==> src/rtl/serial_add_sub.sv <==
// Bit-serial adder/subtractor: one full-adder cell and a carry FF, one bit per clock, LSB first.
// Define SERIAL_ADD_SUB_SAT_EN to saturate the result on signed overflow.
module serial_add_sub #(
  parameter int unsigned WIDTH = 6
) (
  input  logic             clk,
  input  logic             reset,
  input  logic             start,
  input  logic             sub,
  input  logic [WIDTH-1:0] a,
  input  logic [WIDTH-1:0] b,
  output logic             busy,
  output logic             done,
  output logic [WIDTH-1:0] result,
  output logic             carry_out,
  output logic             overflow
);

  localparam int unsigned CNT_W = (WIDTH > 2) ? $clog2(WIDTH) : 1;
  localparam int unsigned SUM_W = WIDTH - 1;
  localparam logic [CNT_W-1:0] LAST_BIT = CNT_W'(WIDTH - 1);

  typedef enum logic [1:0] {
    IDLE = 2'd0,
    RUN  = 2'd1,
    DONE = 2'd2
  } state_t;

  state_t           r_state;
  logic [WIDTH-1:0] r_a;
  logic [WIDTH-1:0] r_b;
  logic [SUM_W-1:0] r_sum;
  logic [CNT_W-1:0] r_cnt;
  logic             r_carry;
`ifdef SERIAL_ADD_SUB_SAT_EN
  logic             r_a_msb;
`endif

  logic             w_sum;
  logic             w_cout;
  logic             w_ovf;
  logic [WIDTH-1:0] w_final;

  // Full-adder cell; on the last bit r_carry is the carry into the MSB.
  always_comb begin
    w_sum   = r_a[0] ^ r_b[0] ^ r_carry;
    w_cout  = (r_a[0] & r_b[0]) | (r_a[0] & r_carry) | (r_b[0] & r_carry);
    w_ovf   = r_carry ^ w_cout;
    w_final = {w_sum, r_sum};
`ifdef SERIAL_ADD_SUB_SAT_EN
    if (w_ovf) begin
      w_final = r_a_msb ? {1'b1, {SUM_W{1'b0}}} : {1'b0, {SUM_W{1'b1}}};
    end
`endif
  end

  always_ff @(posedge clk) begin
    if (reset) begin
      r_state   <= IDLE;
      r_a       <= '0;
      r_b       <= '0;
      r_sum     <= '0;
      r_cnt     <= '0;
      r_carry   <= 1'b0;
`ifdef SERIAL_ADD_SUB_SAT_EN
      r_a_msb   <= 1'b0;
`endif
      busy      <= 1'b0;
      done      <= 1'b0;
      result    <= '0;
      carry_out <= 1'b0;
      overflow  <= 1'b0;
    end else begin
      case (r_state)
        IDLE: begin
          done <= 1'b0;
          if (start) begin
            // Subtraction as a + ~b + 1: the +1 enters through the carry FF.
            r_a     <= a;
            r_b     <= b ^ {WIDTH{sub}};
            r_carry <= sub;
            r_cnt   <= '0;
            r_sum   <= '0;
`ifdef SERIAL_ADD_SUB_SAT_EN
            r_a_msb <= a[WIDTH-1];
`endif
            busy    <= 1'b1;
            r_state <= RUN;
          end
        end
        RUN: begin
          r_a     <= {1'b0, r_a[WIDTH-1:1]};
          r_b     <= {1'b0, r_b[WIDTH-1:1]};
          r_sum   <= SUM_W'({w_sum, r_sum} >> 1);
          r_carry <= w_cout;
          r_cnt   <= r_cnt + CNT_W'(1);
          if (r_cnt == LAST_BIT) begin
            result    <= w_final;
            carry_out <= w_cout;
            overflow  <= w_ovf;
            done      <= 1'b1;
            busy      <= 1'b0;
            r_state   <= DONE;
          end
        end
        DONE: begin
          done    <= 1'b0;
          r_state <= IDLE;
        end
        default: begin
          busy    <= 1'b0;
          done    <= 1'b0;
          r_state <= IDLE;
        end
      endcase
    end
  end

endmodule

==> config.mk <==
export PLATFORM = ihp-sg13g2
export DESIGN_NAME = serial_add_sub
export DESIGN_NICKNAME = d
export VERILOG_FILES = /design/src/rtl/serial_add_sub.sv
export SDC_FILE = /design/constraint.sdc
export NUM_CORES = 1
export LEC_CHECK = 0
export ABC_CLOCK_PERIOD_IN_PS = 1190
export BUFFER_PORTS_ARGS = -buffer_cell sg13g2_buf_2
export CAP_MARGIN = 30
export CORE_ASPECT_RATIO = 0.75
export CORE_MARGIN = 20
export CORE_UTILIZATION = 47
export DETAILED_ROUTE_END_ITERATION = 16
export PLACE_DENSITY = 0.73
export SLEW_MARGIN = 0
export SYNTH_ARGS = -nofsm -noshare
export SYNTH_HDL_FRONTEND = slang
export SYNTH_SLANG_ARGS = --single-unit
==> constraint.sdc <==
create_clock -name clk -period 1.19 [get_ports clk]
set_input_delay 0.0595 -clock clk [delete_from_list [all_inputs] [get_ports clk]]
set_output_delay 0.0595 -clock clk [all_outputs]
set_load 0.01 [all_outputs]
Yosys cells after proc, flatten, opt, wreduce, memory -nomap -nowiden
Index checks and enable logic that the tools add are counted.
- register bits: 33
- input bits: 16
- word-level logic and storage cells: 51
- output and inout bits: 10
- multiplexer cells: 16
- equal/unequal tests: 5
- reduce and logical (&&, ||, !) cells: 7
- add/subtract/negate cells: 1
- bitwise gates (word level): 11
- operators by type and width (operator ; count):
    case mux 6 bit (2 select lines) ; 2
    2-to-1 mux 6 bit ; 2
    case mux 5 bit (2 select lines) ; 1
    case mux 3 bit (2 select lines) ; 1
    AND reduction 2 bit ; 3
    XOR 6 bit ; 1
    2-to-1 mux 5 bit ; 1
    2-to-1 mux 2 bit ; 2
    != test 2 bit (second input constant) ; 2
    case mux 2 bit (2 select lines) ; 1
    adder 3 x 1 -> 3 bit (second input constant) ; 1
    AND 1 bit ; 3
    == test 3 bit (second input constant) ; 1
    2-to-1 mux 1 bit ; 3
    2-to-1 mux 3 bit ; 1
    case mux 1 bit (3 select lines) ; 1
    AND reduction 3 bit ; 1
    XOR 1 bit ; 3
    == test 2 x 1 -> 1 bit (second input constant) ; 1
    == test 2 bit (second input constant) ; 1
    zero test 2 bit ; 1
    NOT 1 bit ; 2
    bitwise OR 1 bit ; 2
    case mux 1 bit (2 select lines) ; 1
    other kinds (2) ; 2

Logic depth before layout (Yosys ltp)
Gate-level depths: netlist of the first run.
- depth after elaboration: 4
- mapped depth: 6
- mapped depth without buffers: 4

Least setup slack after synthesis of the first run
Ideal clock, no wire load.
- path type: register to register
- start point: register r_state[0]
- end point: register carry_out
- period minus slack after synthesis: 912 ps
- data arrival time: 790 ps
- required time: 1068 ps
- cell stages (with the launch flop): 6
- library setup time: 122 ps
- path slack: 278 ps
- buffers on the path: 1
- cells stage by stage: dfrbpq_1 -> nand2b_1 -> buf_2 -> nor2_2 -> mux2_1 -> nor2_1
- word-level cells in the longest chain between the ends: 2
- ends and longest elaborated chain (item ; line ; RTL):
    start, declared ; 29 ; state_t r_state;
    start signal, assigned ; 59 ; r_state <= IDLE;
    start signal, assigned ; 88 ; r_state <= RUN;
    start signal, assigned ; 103 ; r_state <= DONE;
    == test 2 x 1 -> 1 bit ; 74 ; case (r_state)
    AND reduction 2 bit (no source line) ; -- ;
    end signal, assigned ; 99 ; carry_out <= w_cout;
    end, declared ; 15 ; output logic carry_out,
No other way between the ends.
A chain may end at the register's enable or synchronous reset.

Final worst setup path of the first run
- start point: register r_cnt[0]
- end point: register carry_out
- word-level cells in the longest chain between the ends: 2
- ends and longest elaborated chain (item ; line ; RTL):
    start, declared ; 33 ; logic [CNT_W-1:0] r_cnt;
    start signal, assigned ; 96 ; r_cnt <= r_cnt + CNT_W'(1);
    == test 3 bit ; 97 ; if (r_cnt == LAST_BIT) begin
    AND reduction 2 bit (no source line) ; -- ;
No other way between the ends.

==> impl_metrics.json, run 1 <==
{
  "drv_slew": 0,
  "final_antenna_net_count": 0,
  "grt_antenna_before_repair": 0,
  "ys_seq_area_frac": 0.555,
  "register_area_sq_um": 1620,
  "overflow": 0,
  "ys.flop_type": "dfrbpq_1",
  "crit_type": "reg2reg",
  "cts_setup_buffers": 0,
  "cp-start-kind": "flop",
  "num_tap_cells": 0,
  "cts_resized": 0,
  "areaGrowthSynthToFinish_pct": 22.2,
  "drive_above_1_share": 0.171,
  "crit_arrival_ps": 1180,
  "insertion_delay_ps": 220,
  "core_sq_um": 5830,
  "synth_area_sq_um": 2910,
  "first_iter_violations": 68,
  "viasPerCell": 5.18,
  "yosys_warnings": 1,
  "tns_ps": 0,
  "hold_class": "in2reg",
  "rsz0062_at_grt": "false",
  "gp_congestion": 0.485,
  "setup_viol": 0,
  "ir_worst_vdd_mv": 3.48,
  "wl_per_cell_microns": 19.9,
  "relSlewSlack": 0.909,
  "syn_area_per_cell_sq_um": 17.0,
  "die_area_sq_um": 14200,
  "vias": 1268,
  "cp_max_fo": 8,
  "yosysUniqueCellTypes": 25,
  "start_util": 0.500,
  "fin_crit_sh": 0.905,
  "ios": 26,
  "tightest_slew_ps": 228,
  "hpwl_microns": 3760,
  "nNetsFinal": 256,
  "die_w_microns": 131,
  "multi_input_area_sq_um": 1160,
  "clock-sinks": 33,
  "diodes": 0,
  "synth_cells": 171,
  "wirelength_microns": 4880,
  "grt_usage": 0.0510,
  "nFillCells": 313,
  "cts.hold.buffers_added": 0,
  "clock_skew_ps": 2.80,
  "pre_cts_ws_ps": 97.4,
  "required_ps": 1300,
  "ys_seq_elements": 33,
  "htreeDepth": 3,
  "drcViolationCount": 0,
  "p_leak_nw": 157,
  "dr.pass1.iters": 4,
  "hold_viol_final": 0,
  "cts_root_buf": "buf_4",
  "fanout_violations": 0,
  "numCtsBuffers": 9,
  "max_freq_mhz": 928,
  "clk_path_buf_depth": 2,
  "grt_start_max_net_pins": 9,
  "grt_pass1_vias": 1363,
  "critPathCaptureType": "flop",
  "rows": 17,
  "period_needed_ps": 1080,
  "cts_tree": "built",
  "grt_pass1_wl_microns": 8010,
  "run_status": "completed",
  "powerDensity_nw_per_um2": 652,
  "port_buffers": 25,
  "die_y_microns": 108,
  "setup_slack_ps": 113,
  "clk_transition_reported_paths_ps": 40,
  "drv_cap": 0
}
[critical path, stage by stage, from the launching register on]
cell	delay, ps
dfrbpq_1	230
nand3b_1	240
nor2_2	230
mux2_1	210
nor2_1	50
[per-stage QoR]
step	power [mW]	cells	utilization	hold slack [ps]	cell area [sq um]
finish	2.32	245	0.610	19.6	3560
global route	2.40	245	0.610	10.9	3560
CTS	2.33	245	0.610	16.7	3560
detailed placement	1.76	229	0.581	259	3390
global placement	1.76	229	0.581	258	3390
floorplan	1.71	203	-	174	3140
[placed cells by master (no fill, tap or decap)]
| master | n |
|---|---|
| buf_1 | 7 |
| nand2b_1 | 3 |
| inv_1 | 15 |
| and2_1 | 4 |
| mux2_1 | 6 |
| buf_4 | 9 |
| inv_2 | 2 |
| xnor2_1 | 7 |
| xor2_1 | 1 |
| nor2_1 | 24 |
| a22oi_1 | 9 |
| nand3_1 | 1 |
| a21oi_1 | 11 |
| nor2_2 | 1 |
| or2_1 | 1 |
| buf_8 | 1 |
| a221oi_1 | 6 |
| nor2b_2 | 2 |
| tiehi | 33 |
| nor2b_1 | 2 |
| o21ai_1 | 9 |
| nand3b_1 | 2 |
| dfrbpq_1 | 33 |
| buf_2 | 27 |
| nand2_1 | 19 |
| nor3_1 | 10 |
[cell families (layout without fill, tap and decap cells)]
family                    Yosys count  after routing  share of synthesized area
and+or+nand+nor                    69             69                      0.194
AOI/OAI and AO/OA                  35             35                      0.126
DFF                                33             33                      0.555
buffers and inverters              19             61                     0.0455
xor gates and xnor gates            8              8                     0.0399
muxes                               6              6                     0.0374
other                               1             33                    0.00249
[synth_stat cells (4+ instances only)]
cell / count / share of area
nand2_1: 19 / 0.047
o21ai_1: 9 / 0.028
dfrbpq_1: 33 / 0.56
buf_1: 7 / 0.017
and2_1: 4 / 0.012
a22oi_1: 9 / 0.034
nor3_1: 10 / 0.031
a21oi_1: 11 / 0.034
inv_1: 8 / 0.015
xnor2_1: 7 / 0.035
a221oi_1: 6 / 0.030
mux2_1: 6 / 0.037
nor2_1: 24 / 0.060
[power breakdown]
part,internal [mW],total (mW),switching [mW]
registers,1.55,1.58,0.0233
clock network,0.294,0.574,0.280
logic,0.0775,0.170,0.0920
[routing by layer]
layer | wire, microns | up-vias | GRT usage
Metal5 | 0 | - | 0
Metal4 | 78 | 0 | 0.00195
Metal3 | 2170 | 12 | 0.0793
Metal2 | 2630 | 546 | 0.129
Metal1 | - | 710 | -
[sequential cells by signal (all words and copies together) (netlist names)]
register   cells
r_a            6
r_b            6
result         6
r_sum          5
r_cnt          3
r_state        2
busy           1
carry_out      1
done           1
overflow       1
r_carry        1
[cell type report]
type                    instances  share of cell area
clock buffers                   9              0.0367
clock inverters                 7              0.0107
inverters                      10              0.0163
multi-input cells             118               0.325
flip-flops and latches         33               0.454
tie cells                      33              0.0673
repair buffers                 35              0.0897
[path summary, 6_finish.rpt]
path / cells after the start / start / to / slack, ps
worst max-delay path: 4 / r_cnt[0] / carry_out / 110
worst min-delay path: 2 / reset / r_cnt[0] / 20
worst max register to register: 4 / r_cnt[0] / carry_out / 110
worst min register to register: 2 / result[3] / result[3] / 300
No activity file was read; power rests on OpenSTA's default activity.
==> run 2: changes to the inputs <==
--- a/config.mk
+++ b/config.mk
@@ -5,7 +5,7 @@
 export SDC_FILE = /design/constraint.sdc
 export NUM_CORES = 1
 export LEC_CHECK = 0
-export ABC_CLOCK_PERIOD_IN_PS = 1190
+export ABC_CLOCK_PERIOD_IN_PS = 1230
 export BUFFER_PORTS_ARGS = -buffer_cell sg13g2_buf_2
 export CAP_MARGIN = 30
 export CORE_ASPECT_RATIO = 0.75
==> constraint.sdc (replaced) <==
create_clock -name clk -period 1.23 [get_ports clk]
set_input_delay 0.0615 -clock clk [delete_from_list [all_inputs] [get_ports clk]]
set_output_delay 0.0615 -clock clk [all_outputs]
set_load 0.01 [all_outputs]
==> run 2 against run 1 <==
Effect of this change:
- design area shrank 0.31%
- largest cell class unchanged
- die area is the same
- final cell count grew 0.41%
- flip-flop and latch count is the same
- non-clock buffer count grew 1
- combinational power shrank 5%
- via count grew 0.95%
==> impl_metrics.json, run 2 (synthesis gave the netlist of run 1 again) <==
{
  "p_leak_nw": 155,
  "hold_depth": 2,
  "first_iter_violations": 49,
  "port_buffers": 25,
  "r2r_slack_ps": 220,
  "run_status": "completed",
  "fanout_violations": 0,
  "setup_slack_ps": 222,
  "rsz0062_at_grt": "false",
  "grt_antenna_before_repair": 0,
  "die_w_microns": 131,
  "whs_endpoint": "r_b[1]",
  "grt_pass1_wl_microns": 8010,
  "pre_cts_ws_ps": 228,
  "tightest_slew_ps": 219,
  "drv_cap": 0,
  "cts_root_buf": "buf_4",
  "ir_worst_vdd_mv": 5.07,
  "tns_ps": 0,
  "cp_max_fo": 7,
  "rows": 17,
  "nNetsFinal": 257,
  "p_total_mw": 2.23,
  "max_freq_mhz": 992,
  "viasPerCell": 5.20,
  "clock_skew_ps": 1.50,
  "grt_usage": 0.0522,
  "hold_class": "in2reg",
  "final_cell_mix": "dfrbpq_1 (33), tiehi (33), buf_2 (26)",
  "cts.hold.buffers_added": 0,
  "num_tap_cells": 0,
  "clk_transition_reported_paths_ps": 40,
  "start_util": 0.500,
  "areaGrowthSynthToFinish_pct": 21.8,
  "clock-sinks": 33,
  "r2r-end": "r_a[1]",
  "drcViolationCount": 0,
  "dr.pass1.iters": 4,
  "grt_start_max_net_pins": 9,
  "overflow": 0,
  "min_from": "reset",
  "wirelength_microns": 4950,
  "core_sq_um": 5830,
  "reg2reg_depth": 5,
  "required_ps": 1330,
  "cts_resized": 0,
  "htreeDepth": 3,
  "vias": 1280,
  "clk_path_buf_depth": 2,
  "insertion_delay_ps": 220,
  "drv_slew": 0,
  "hold_viol_final": 0,
  "wl_per_cell_microns": 20.1,
  "drive_above_1_share": 0.163,
  "reg2reg_from": "r_state[1]",
  "setup_viol": 0,
  "die_y_microns": 108,
  "gp_congestion": 0.484,
  "powerDensity_nw_per_um2": 628,
  "relSlewSlack": 0.913,
  "critPathCaptureType": "flop",
  "crit_type": "reg2reg",
  "final_antenna_net_count": 0,
  "period_needed_ps": 1010,
  "crit_arrival_ps": 1110,
  "cts_tree": "built",
  "grt_pass1_vias": 1286,
  "reg.largest.list": "r_a x6, r_b x6, result x6",
  "numCtsBuffers": 9,
  "fin_crit_sh": 0.819,
  "die_area_sq_um": 14200,
  "diodes": 0,
  "hpwl_microns": 3770,
  "final_core_util": 0.608,
  "cp-start-kind": "flop",
  "cts_setup_buffers": 0,
  "ios": 26
}
[run 2: per-stage QoR]
stage | std cells | hold slack [ps] | area (sq um)
2_1_floorplan | 203 | 176 | 3140
3_3_place_gp | 230 | 254 | 3380
3_5_place_dp | 230 | 252 | 3380
4_1_cts | 246 | 18.1 | 3550
5_1_grt | 246 | 13.3 | 3550
6_report | 246 | 23.1 | 3550
[run 2: final cells by class]
cell class | instances | area (sq um)
Fill cell | 320 | 2280
Sequential cell | 33 | 1620
Multi-Input combinational cell | 118 | 1160
Timing Repair Buffer | 36 | 308
Tie cell | 33 | 240
Clock buffer | 9 | 131
Inverter | 10 | 58.1
Clock inverter | 7 | 38.1
[run 2: power by group]
group / total (mW) / switching [mW] / internal (mW)
Combinational: 0.162 / 0.0908 / 0.0712
Sequential: 1.53 / 0.0232 / 1.50
Clock: 0.538 / 0.254 / 0.284
[run 2: worst max-delay path by stage]
stage / start / endpoint / slack [ps]
floorplan: r_state[0] / carry_out / 320
global placement: r_state[1] / r_a[3] / 280
detailed placement: r_state[1] / r_a[1] / 230
CTS: r_state[0] / r_a[3] / 220
global route: r_state[0] / r_a[3] / 120
finish: r_state[1] / r_a[1] / 220
[run 2: layer usage]
layer	vias up	GRT usage	routed length, microns
Metal5	-	0	6
Metal4	3	0	95
Metal1	721	-	-
Metal3	16	0.0850	2220
Metal2	540	0.129	2630
[run 2: critical path, cell delays in order, from the launching register on]
cell and delay, ps:
dfrbpq_1 240, nand2b_1 130, buf_1 210, mux2_1 210, nor2_1 60, nor3_1 40
